--- config.mk ---
export PLATFORM = asap7
export DESIGN_NAME = pipeline_hazard_ctrl
export DESIGN_NICKNAME = d
export VERILOG_FILES = /design/src/rtl/pipeline_hazard_ctrl.sv
export SDC_FILE = /design/constraint.sdc
export NUM_CORES = 1
export LEC_CHECK = 0
export ABC_AREA = 1
export BUFFER_PORTS_ARGS = -buffer_cell BUFx2_ASAP7_75t_R
export CAP_MARGIN = 25
export CELL_PAD_IN_SITES_DETAIL_PLACEMENT = 0
export CELL_PAD_IN_SITES_GLOBAL_PLACEMENT = 2
export CORE_MARGIN = 1.2
export CORE_UTILIZATION = 34
export CORNER = BC
export CTS_CLUSTER_DIAMETER = 20
export DETAILED_ROUTE_END_ITERATION = 8
export PLACE_DENSITY_LB_ADDON = 0.1
export SYNTH_ARGS = -nofsm -noshare
export SYNTH_HDL_FRONTEND = slang
export SYNTH_SLANG_ARGS = --single-unit
--- constraint.sdc ---
# times in ps, capacitances in fF
create_clock -name Clk -period 210 [get_ports Clk]
set_clock_uncertainty 20 [all_clocks]
set_input_delay 10.5 -clock Clk [delete_from_list [all_inputs] [get_ports Clk]]
set_output_delay 10.5 -clock Clk [all_outputs]
set_load 1 [all_outputs]
--- src/rtl/pipeline_hazard_ctrl.sv ---
// Hazard controller for a 5-stage pipeline: load-use stall, taken-branch flush, multi-cycle multiply freeze.
// Latency: all control outputs are combinational from current state and inputs; state updates on the Clk rising edge.
// Backpressure: stalls upstream by dropping PCWrite/IFID_Write; freezes ID/EX for MUL_LAT cycles on a multiply.
module pipeline_hazard_ctrl #(
   parameter int unsigned MUL_LAT = 4
) (
   input  logic        Clk,
   input  logic        Rst,
   input  logic [4:0]  IFID_rs,
   input  logic [4:0]  IFID_rt,
   input  logic        IDEX_MemRead,
   input  logic [4:0]  IDEX_rt,
   input  logic        Mul_start,
   input  logic        Branch_taken,
   output logic        PCWrite,
   output logic        IFID_Write,
   output logic        IFID_Flush,
   output logic        IDEX_Write,
   output logic        IDEX_Bubble,
   output logic        EXMEM_Bubble,
   output logic        MulBusy,
   output logic [15:0] StallCount
);

   typedef enum logic {RUN, MUL_WAIT} state_t;

   // The Mul_start cycle is the first frozen cycle, so the counter covers the remaining MUL_LAT-1.
   localparam logic [3:0] MUL_LOAD = 4'(MUL_LAT - 1);

   state_t     state;
   state_t     state_nxt;
   logic [3:0] mul_cnt;
   logic [3:0] mul_cnt_nxt;
   logic       load_use;

   // Register zero is never a real destination, so a load to r0 cannot create a hazard.
   assign load_use = IDEX_MemRead && (IDEX_rt != 5'd0) &&
                     ((IDEX_rt == IFID_rs) || (IDEX_rt == IFID_rt));

   // State and multiply counter registers.
   always_ff @(posedge Clk or posedge Rst) begin
      if (Rst) begin
         state   <= RUN;
         mul_cnt <= 4'd0;
      end else begin
         state   <= state_nxt;
         mul_cnt <= mul_cnt_nxt;
      end
   end

   // Next-state and output decode; reset outputs override everything while Rst is high.
   always_comb begin
      state_nxt    = state;
      mul_cnt_nxt  = mul_cnt;
      PCWrite      = 1'b1;
      IFID_Write   = 1'b1;
      IFID_Flush   = 1'b0;
      IDEX_Write   = 1'b1;
      IDEX_Bubble  = 1'b0;
      EXMEM_Bubble = 1'b0;
      MulBusy      = 1'b0;
      if (Rst) begin
         state_nxt    = RUN;
         mul_cnt_nxt  = 4'd0;
         PCWrite      = 1'b0;
         IFID_Write   = 1'b0;
         IFID_Flush   = 1'b1;
         IDEX_Write   = 1'b0;
         IDEX_Bubble  = 1'b1;
         EXMEM_Bubble = 1'b1;
      end else begin
         case (state)
            RUN: begin
               if (Mul_start) begin
                  // Freeze starts immediately, so this cycle already looks like MUL_WAIT.
                  state_nxt    = MUL_WAIT;
                  mul_cnt_nxt  = MUL_LOAD;
                  PCWrite      = 1'b0;
                  IFID_Write   = 1'b0;
                  IDEX_Write   = 1'b0;
                  EXMEM_Bubble = 1'b1;
                  MulBusy      = 1'b1;
               end else if (Branch_taken) begin
                  // Wrong-path instruction in ID is squashed; the stall it might cause is moot.
                  IFID_Flush  = 1'b1;
                  IDEX_Bubble = 1'b1;
               end else if (load_use) begin
                  PCWrite     = 1'b0;
                  IFID_Write  = 1'b0;
                  IDEX_Bubble = 1'b1;
               end
            end
            MUL_WAIT: begin
               PCWrite      = 1'b0;
               IFID_Write   = 1'b0;
               IDEX_Write   = 1'b0;
               EXMEM_Bubble = 1'b1;
               MulBusy      = 1'b1;
               if (mul_cnt <= 4'd1) begin
                  state_nxt   = RUN;
                  mul_cnt_nxt = 4'd0;
               end else begin
                  mul_cnt_nxt = mul_cnt - 4'd1;
               end
            end
            default: begin
               state_nxt   = RUN;
               mul_cnt_nxt = 4'd0;
            end
         endcase
      end
   end

   // Saturating count of cycles in which the PC was held.
   always_ff @(posedge Clk or posedge Rst) begin
      if (Rst) begin
         StallCount <= 16'd0;
      end else if (!PCWrite && (StallCount != 16'hFFFF)) begin
         StallCount <= StallCount + 16'd1;
      end
   end

endmodule

==> qor.txt, run 1 <==
commonest cells after routing, fill and taps aside - BUFx2, BUFx3, INVx1
antenna cells - 0
Worst Path Max Fanout - 6
CP Capture Type - flip-flop
final period utilization - 101%
DR vias/cell - 5.25
setup violators final - 2
Routed M2 length - 211 um
CTS tree - built
Syn Area/Cell - 0.149 sq um
area of the core - 81.3 sq um
Die ar. - 135 sq um
mapped cell area - 28.8 sq um
HPWL after detailed placement - 432 um
Leakage - 24.0 nW
# clock sinks - 21
Fmax - 4700 MHz
gr usage total - 5.27%
fin nets - 316
total global routing overflow - 0
vias in the first global route - 2009
Warnings, synthesis - 1
post-synthesis sequential area ratio - 27.6%
die span in y - 11.6 um
largest net degree at the start of global routing - 24
DR WL M3 - 278 um
DR iter-0 viols - 6
Pins Over Slew Limit - 0
drt wl/cell - 1.53 um
DRC - 0
clk buf depth - 2
violated checks - negative setup slack
Final GP Congestion - 0.526
endpoints failing hold - 0
first-pass GRT wire length - 914 um
H-tree depth - 1
power density over the cells - 15300 nW/um^2
kind of critical path - reg -> reg
Peak VDD IR - 0.00335 V
Setup crit start kind - flip-flop
Die X - 11.6 um
FF+latch count, synth - 21
unrepaired setup endpoints after global routing - yes
pin slew with the least headroom to its limit - 54.6 ps
WP data required - 213 ps
Worst R2R Setup Slack - -3 ps
Worst R2R Path Depth - 9
Syn Inst Count - 193
Initial Util - 35.4%
IO buf count - 42
cts bufs inserted - 3
Post-Route Setup TNS - -4.15 ps
uppermost layer routed - M5
FP Rows - 33
commonest non-fill, non-tap cell in the layout - BUFx2
io pins - 43
Post-Place Worst Slack - -4.13 ps
Final min period - 213 ps
Clock Tree Root - BUFx2
maxcap violations - 0
drt first pass iters - 3
Clock transition at path regs - 28 ps
# fillers - 473
Clk Latency, worst-skew pair - 36 ps
FF-to-FF Start - StallCount[6]
Arrival @ worst endpoint - 215 ps
Final Worst Setup Slack - -2.73 ps
Post-DRT Antenna Nets - 0
min-delay worst type - in -> async
Total Routed Length - 551 um
R2R Path End - StallCount[3]
post-synthesis cell type count - 32
via count - 1894
M4 WL - 40 um
status - finished, violations left
max_slew headroom - 82.9%
Area growth, synth to finish - 32.6%
share of layout cells above drive strength 1 - 50.2%
==> registers in the layout, summed over array words and instances, names as in the netlist <==
signal and cells:
StallCount 16, mul_cnt 4, state 1
==> critical path, stage by stage, from the launching register on <==
cell and delay, ps:
DFFASRHQNx1 49, NOR2x1 16, NAND3x2 14, NOR2x2 14, NAND3x2 13, NOR2x2 12
NAND2x2 17, BUFx6f 21, NAND3x2 9, NAND2x2 10
==> synthesized netlist by cell type <==
library cell / count / share of area [%]
BUFx2: 1 / 0.25
NAND2x2: 12 / 6.1
BUFx6f: 1 / 0.51
XOR2x2: 16 / 8.9
AND4x1: 2 / 0.71
NOR3x1: 3 / 1.7
INVx11: 1 / 0.66
BUFx4f: 1 / 0.41
NAND3x1: 7 / 3.9
XNOR2x2: 4 / 2.2
NAND3x2: 12 / 12
AND3x1: 3 / 0.91
NAND2x1: 11 / 3.3
INVx1: 29 / 4.4
TIEHIx1: 1 / 0.15
INVx4: 1 / 0.30
XNOR2x1: 3 / 1.8
OR4x1: 2 / 0.71
AOI21x1: 4 / 1.6
NOR2x2: 3 / 1.5
OAI21x1: 19 / 7.7
INVx2: 1 / 0.20
OA21x2: 1 / 0.35
BUFx3: 2 / 0.61
INVx8: 1 / 0.51
AO21x1: 7 / 2.1
NOR2x1: 15 / 4.6
DFFASRHQNx1: 21 / 28
AND2x2: 3 / 0.91
INVx3: 2 / 0.51
AO32x1: 2 / 0.81
BUFx12f: 2 / 1.8
==> per-layer routing <==
metal  global-route usage, %  vias up
M1                         -      772
M5                      1.27        0
M2                      10.9     1037
M4                      2.29       21
M7                         0        -
M3                      11.1       64
M6                         0        0
==> how the worst max path moves through the flow <==
| stage | from | endpoint | depth (start not counted) | slack (ps) |
|---|---|---|---|---|
| 2_1_floorplan | StallCount[0] | StallCount[10] | 9 | -25 |
| 3_3_place_gp | StallCount[6] | StallCount[5] | 9 | -2 |
| 3_5_place_dp | StallCount[6] | StallCount[5] | 9 | -4 |
| 4_1_cts | StallCount[6] | StallCount[3] | 9 | -4 |
| 5_1_grt | StallCount[6] | StallCount[3] | 9 | -13 |
| 6_report | StallCount[6] | StallCount[3] | 9 | -3 |
==> area by class of cell <==
class / count / area (sq um) / share of cell area [%]
multi-input combinational: 129 / 18.0 / 47.1
sequential: 21 / 7.96 / 20.8
timing repair buffer: 84 / 7.07 / 18.5
inverter: 35 / 1.92 / 5.04
tap: 66 / 1.92 / 5.04
tie: 21 / 0.919 / 2.41
clock buffer: 4 / 0.292 / 0.764
timing repair inverter: 1 / 0.117 / 0.305
==> where the power goes <==
group	internal, mW	total [mW]	switching [mW]
registers	0.136	0.158	0.0216
clock network	0.0256	0.0739	0.0483
logic	0.182	0.354	0.171
==> stage by stage <==
| stage | power, mW | std cells | instance area [sq um] | hold slack (ps) | utilization [%] |
|---|---|---|---|---|---|
| floorplan | 0.406 | 213 | 29.7 | -9.52 | - |
| global placement | 0.513 | 344 | 36.5 | 14.6 | 44.9 |
| detailed placement | 0.513 | 344 | 36.5 | 14.7 | 44.9 |
| CTS | 0.593 | 361 | 38.1 | 2.93 | 46.9 |
| global route | 0.611 | 361 | 38.2 | 3.61 | 47.0 |
| finish | 0.585 | 361 | 38.2 | 2.84 | 47.0 |
==> logic make-up (layout without fill, tap and decap cells) <==
logic type,after synthesis,in the layout,synth area share [%]
buffers and inverters,42,124,10.2
DFF,21,21,27.6
AOI/OAI and AO/OA,33,33,12.6
xor gates and xnor gates,23,23,13.0
other,1,21,0.152
and+or+nand+nor,73,73,36.5
==> timing repair <==
action,in CTS,in global routing
gates cloned,1,0
hold endpoints to repair,41,0
hold buffers,7,0
pin swaps,13,8
gates resized for setup,5,4
setup endpoints to repair,17,16
setup buffers,6,0
(Power assumes the default switching activity.)
==> inputs of run 2 (changes only) <==
--- a/config.mk
+++ b/config.mk
@@ -5,13 +5,12 @@
 export SDC_FILE = /design/constraint.sdc
 export NUM_CORES = 1
 export LEC_CHECK = 0
-export ABC_AREA = 1
 export BUFFER_PORTS_ARGS = -buffer_cell BUFx2_ASAP7_75t_R
 export CAP_MARGIN = 25
 export CELL_PAD_IN_SITES_DETAIL_PLACEMENT = 0
 export CELL_PAD_IN_SITES_GLOBAL_PLACEMENT = 2
 export CORE_MARGIN = 1.2
-export CORE_UTILIZATION = 34
+export CORE_UTILIZATION = 30
 export CORNER = BC
 export CTS_CLUSTER_DIAMETER = 20
 export DETAILED_ROUTE_END_ITERATION = 8
==> run 2 against run 1 <==
The flow still finishes with violations (negative setup slack). Clock power down 3%. Core utilization decreased by 0.73 points. Synthesized cell count shrank 32%. Sequential cell count is the same. Cell count is 22% lower. Total power fell by 5.9%. Non-clock buffer count fell by 10. Wire length shrank 28%. Critical path type unchanged. Largest power group unchanged.
==> qor.txt, run 2 <==
status - finished, violations left
violated checks - negative setup slack
kind of critical path - reg -> reg
# clock sinks - 21
io pins - 43
largest net degree at the start of global routing - 24
Final min period - 238 ps
FP Rows - 28
Fmax - 4210 MHz
Worst Path Max Fanout - 5
Comb pwr share - 52.0%
crit-path cells - OR4x1 > OR5x1 > OA21x2 > AOI21x1 > BUFx3 > OR3x4 > XNOR2x2
total global routing overflow - 0
prevailing post-synth register cell - DFFASRHQNx1
maxcap violations - 0
max incr delay on CP - 46 ps
commonest non-fill, non-tap cell in the layout - BUFx2
ys async rst share - 100%
share of layout cells above drive strength 1 - 51.8%
post-synthesis sequential area ratio - 42.3%
final period utilization - 113%
Setup crit start kind - flip-flop
Design Area, Final - 27.4 sq um
storage element area - 7.96 sq um
first-pass GRT wire length - 659 um
cell family with most CP delay - simple AND/OR/NAND/NOR gates
Largest register FFs - 16
drt first pass iters - 2
DR iter-0 viols - 19
Leakage - 16.7 nW
HPWL after detailed placement - 333 um
Area growth, synth to finish - 45.3%
fin nets - 247
final hold slack - 4.77 ps
min-delay worst type - in -> async
Peak VDD IR - 0.00347 V
Die ar. - 107 sq um
top flop regs - StallCount (16), mul_cnt (4), state (1)
Clock transition at path regs - 26 ps
power share of the clock group - 13.1%
Die X - 10.3 um
gr usage total - 4.70%
cts bufs inserted - 3
Total Routed Length - 395 um
unrepaired setup endpoints after global routing - yes
vias in the first global route - 1515
area of the core - 59.2 sq um
max_slew headroom - 83.9%
Syn Inst Count - 132
pin slew with the least headroom to its limit - 51.5 ps
H-tree depth - 1
top post-synthesis cells by area - DFFASRHQNx1, XOR2x2, INVx1, XNOR2x1, XNOR2x2
Arrival @ worst endpoint - 241 ps
sequential share of power - 34.9%
power density over the cells - 20100 nW/um^2
Top reg by flops - StallCount
Syn Area/Cell - 0.143 sq um
NetSw - 184 uW
Final GP Congestion - 0.555
Clk Latency, worst-skew pair - 35 ps
drt wl/cell - 1.40 um
via count - 1473
FF+latch count, synth - 21
endpoints failing hold - 0
commonest cells after routing, fill and taps aside - BUFx2, INVx1, BUFx3
slowest CP cell - DFFASRHQNx1
WP depth - 7
Synth area leader - DFFASRHQNx1
Pins Over Slew Limit - 0
most common cell in the netlist - INVx1
setup violators final - 14
clk buf depth - 2
# fillers - 360
Worst R2R Path Depth - 7
DR vias/cell - 5.22
IO buf count - 42
CTS tree - built
antenna cells - 0
Warnings, synthesis - 1
multi-input logic area - 9.54 sq um
Critical path buffers and inverters - 1
Initial Util - 31.8%
post-synthesis cell type count - 24
CP Capture Type - flip-flop
Post-Place Worst Slack - -24.8 ps
Area after DPL - 26.0 sq um
Final Worst Setup Slack - -27.5 ps
Pint - 367 uW
most common library cells after synthesis - INVx1, DFFASRHQNx1, XOR2x2
Clock Tree Root - BUFx2
Post-DRT Antenna Nets - 0
WP data required - 213 ps
mapped cell area - 18.8 sq um
DRC - 0
Synth top area share - 42.3%
die span in y - 10.3 um
Net Sw Frac - 33.4%
Overall Power - 551 uW
-- run 2: cell count changes after synthesis, moves of 6 or more --
cell     before  now
NOR2x1       15    2
NAND2x2      12    0
NAND2x1      11    3
XOR2x2       16   10
NAND3x2      12    0
NAND3x1       7    0
OAI21x1      19    4
-- run 2: logic make-up after synthesis --
| kind of cell | synth area share [%] |
|---|---|
| and+or+nand+nor | 20.2 |
| AOI/OAI and AO/OA | 10.8 |
| buffers and inverters | 8.20 |
| xor gates and xnor gates | 18.3 |
| other | 0.232 |
| DFF | 42.3 |
-- run 2: final timing paths --
check | slack (ps) | endpoint | from
worst max-delay path | -28 | StallCount[5] | StallCount[11]
worst min-delay path | 5 | mul_cnt[1] | Rst
worst max register to register | -28 | StallCount[5] | StallCount[11]
worst min register to register | 26 | StallCount[12] | StallCount[12]
max in group asynchronous | 147 | StallCount[6] | Rst
min in group Clk | 6 | mul_cnt[3] | Rst
-- run 2: metrics by stage --
stage | util, % | std cells | TNS (ps)
2_1_floorplan | - | 152 | -515
3_3_place_gp | 44.0 | 266 | -240
3_5_place_dp | 44.0 | 266 | -264
4_1_cts | 45.9 | 280 | -316
5_1_grt | 46.2 | 282 | -397
6_report | 46.2 | 282 | -307
-- run 2: layout make-up --
type	instances	share of cell area, %
clock buffers	4	1.07
flip-flops and latches	21	29.1
repair buffers	74	21.3
inverters	27	4.37
multi-input cells	79	34.8
well taps	56	5.97
tie cells	21	3.36
-- run 2: power by group through the flow --
stage          Sequential, mW  Combinational [mW]  Clock [mW]
3_3_place_gp            0.196               0.274           0
3_5_place_dp            0.197               0.276           0
5_1_grt                 0.194               0.301      0.0786
2_1_floorplan           0.207               0.167           0
6_report                0.192               0.287      0.0719
4_1_cts                 0.193               0.288      0.0755
-- run 2: layer usage --
metal | wire length [um] | GRT usage (%) | vias to the layer above | part of all wire, %
M4 | 32 | 1.97 | 32 | 8.1
M6 | 0 | 0 | 0 | 0
M1 | - | - | 586 | -
M2 | 150 | 9.39 | 781 | 38
M5 | 27 | 2.43 | 0 | 6.8
M7 | 0 | 0 | - | 0
M3 | 185 | 9.14 | 74 | 47
-- run 2: worst min-delay path, cell delays in order --
cell	delay [ps]
BUFx2	10
BUFx2	14
BUFx2	14
INVx1	8
BUFx3	29
-- run 2: repair_timing --
item / 4_1_cts / 5_1_grt
pin swaps: 7 / 3
endpoints found under the setup margin: 16 / 16
endpoints found under the hold margin: 26 / 0
gates resized for setup: 2 / 1
hold buffers: 6 / 0
setup buffers: 4 / 2
==> inputs of run 3 (changes only) <==
--- a/config.mk
+++ b/config.mk
@@ -5,7 +5,7 @@
 export SDC_FILE = /design/constraint.sdc
 export NUM_CORES = 1
 export LEC_CHECK = 0
-export BUFFER_PORTS_ARGS = -buffer_cell BUFx2_ASAP7_75t_R
+export BUFFER_PORTS_ARGS = -buffer_cell BUFx4_ASAP7_75t_R
 export CAP_MARGIN = 25
 export CELL_PAD_IN_SITES_DETAIL_PLACEMENT = 0
 export CELL_PAD_IN_SITES_GLOBAL_PLACEMENT = 2
@@ -15,6 +15,7 @@
 export CTS_CLUSTER_DIAMETER = 20
 export DETAILED_ROUTE_END_ITERATION = 8
 export PLACE_DENSITY_LB_ADDON = 0.1
+export SKIP_CTS_REPAIR_TIMING = 1
 export SYNTH_ARGS = -nofsm -noshare
 export SYNTH_HDL_FRONTEND = slang
 export SYNTH_SLANG_ARGS = --single-unit
==> run 3 against run 2 <==
The run still ends with negative setup slack unresolved. Total power grew 3.0%. Final area up 3.6%. Hold slack gained 0.65 ps. Sequential power is essentially flat. Die area unchanged. Critical path depth did not move. Clock power fell by 1%. Via count down 1.1%. Worst setup slack worse by 0.83 ps. Fmax fell by 0.35%. Global-route usage is 0.054 points lower. Wire length up 1.0%. Largest power group unchanged.
==> qor.txt, run 3 (synthesized netlist as in run 2, its figures left out) <==
Peak VDD IR - 0.00423 V
Worst R2R Path Depth - 7
GRT M2 Usage - 9.60%
via count - 1457
Setup crit start kind - flip-flop
power density over the cells - 20000 nW/um^2
Clock transition at path regs - 25 ps
antenna cells - 0
maxcap violations - 0
crit-path cells - OR4x1 > OR5x1 > OA21x2 > AOI21x1 > BUFx6f > OR3x4 > XNOR2x2
kind of critical path - reg -> reg
commonest non-fill, non-tap cell in the layout - BUFx4
max_slew headroom - 89.9%
Die ar. - 107 sq um
final hold slack - 5.42 ps
Clk Latency, worst-skew pair - 35 ps
Die X - 10.3 um
DR vias/cell - 5.24
HPWL after detailed placement - 345 um
CTS tree - built
Largest register FFs - 16
Top reg by flops - StallCount
setup violators final - 16
final period utilization - 114%
commonest cells after routing, fill and taps aside - BUFx4, INVx1, DFFASRHQNx1, TIEHIx1, BUFx3
unrepaired setup endpoints after global routing - yes
share of layout cells above drive strength 1 - 50.5%
Total Routed Length - 399 um
min-delay worst type - in -> reg
# clock sinks - 21
Worst R2R Setup Slack - -28 ps
endpoints failing hold - 0
Final GP Congestion - 0.561
M4 WL - 32 um
FP Rows - 28
H-tree depth - 1
WP data required - 213 ps
max incr delay on CP - 47 ps
Final Worst Setup Slack - -28.4 ps
area of the core - 59.2 sq um
Design Area, Final - 28.3 sq um
die span in y - 10.3 um
Area growth, synth to finish - 50.5%
Area after DPL - 27.2 sq um
DR WL M3 - 189 um
R2R Path End - StallCount[2]
drt wl/cell - 1.44 um
io pins - 43
Post-DRT Antenna Nets - 0
top flop regs - StallCount (16), mul_cnt (4), state (1)
CP endpoint - StallCount[2]
Final Non-Filler Cells - 278
Clock Tree Root - BUFx2
Arrival @ worst endpoint - 241 ps
FF-to-FF Start - StallCount[11]
Final min period - 238 ps
Routed M2 length - 147 um
Initial Util - 31.8%
total global routing overflow - 0
status - finished, violations left
CP Capture Type - flip-flop
clk buf depth - 2
gr usage total - 4.64%
first-pass GRT wire length - 656 um
gr busiest metal - M2
Critical path origin - StallCount[11]
GRT M3 Usage - 8.63%
drt first pass iters - 3
Overall Power - 568 uW
Worst Path Max Fanout - 9
Pins Over Slew Limit - 0
DRC - 0
largest net degree at the start of global routing - 16
slowest CP cell - DFFASRHQNx1
violated checks - negative setup slack
IO buf count - 42
DR iter-0 viols - 30
# placed instances - 265
fin nets - 243
Fmax - 4200 MHz
vias in the first global route - 1464
cts bufs inserted - 3
pin slew with the least headroom to its limit - 32.4 ps
Leakage - 18.3 nW
GR M4 Demand/Resource - 1.93%
==> run 3: changes by cell type in the layout (fill, tap and decap cells not counted), sizes merged <==
cell	before	now
BUF	78	74
==> run 3: stage by stage <==
step | worst slack (ps) | utilization [%] | setup TNS [ps]
after floorplan | -44.5 | - | -515
after global placement | -23.3 | 45.9 | -243
after detailed placement | -26.7 | 45.9 | -289
after CTS | -30.4 | 46.4 | -346
after global routing | -34.0 | 47.9 | -413
final | -28.4 | 47.9 | -305
==> run 3: final cells by class <==
class                      count  area (sq um)
clock buffer                   4         0.292
fill                         353          30.9
inverter                      27          1.18
multi-input combinational     79          9.58
sequential                    21          7.96
tap                           56          1.63
tie                           21         0.919
timing repair buffer          70          6.78
==> run 3: critical path, delay by kind of cell, from the launching register on <==
kind / cells / cell delay, ps
and+or+nand+nor: 3 / 88
AOI/OAI and AO/OA: 2 / 33
xor gates and xnor gates: 1 / 20
buffers and inverters: 1 / 17
DFF: 1 / 47
==> run 3: power breakdown <==
| group | switching, mW | internal (mW) |
|---|---|---|
| combinational | 0.114 | 0.190 |
| sequential | 0.0210 | 0.171 |
| clock | 0.0456 | 0.0256 |
==> run 3: per-layer routing <==
metal	vias up	part of all wire, %
M5	0	7.3
M7	-	0
M6	0	0
M2	772	37
M4	32	8.0
M1	578	-
M3	75	47
==> run 3: how the worst min path moves through the flow <==
stage / slack (ps) / startpoint / cells after the start / end
after global routing: 6 / Mul_start / 5 / state
final: 5 / Mul_start / 5 / state
after detailed placement: 13 / Rst / 2 / mul_cnt[3]
after CTS: -27 / Rst / 2 / StallCount[12]
after floorplan: -6 / Rst / 2 / mul_cnt[3]
after global placement: 13 / Rst / 2 / mul_cnt[3]
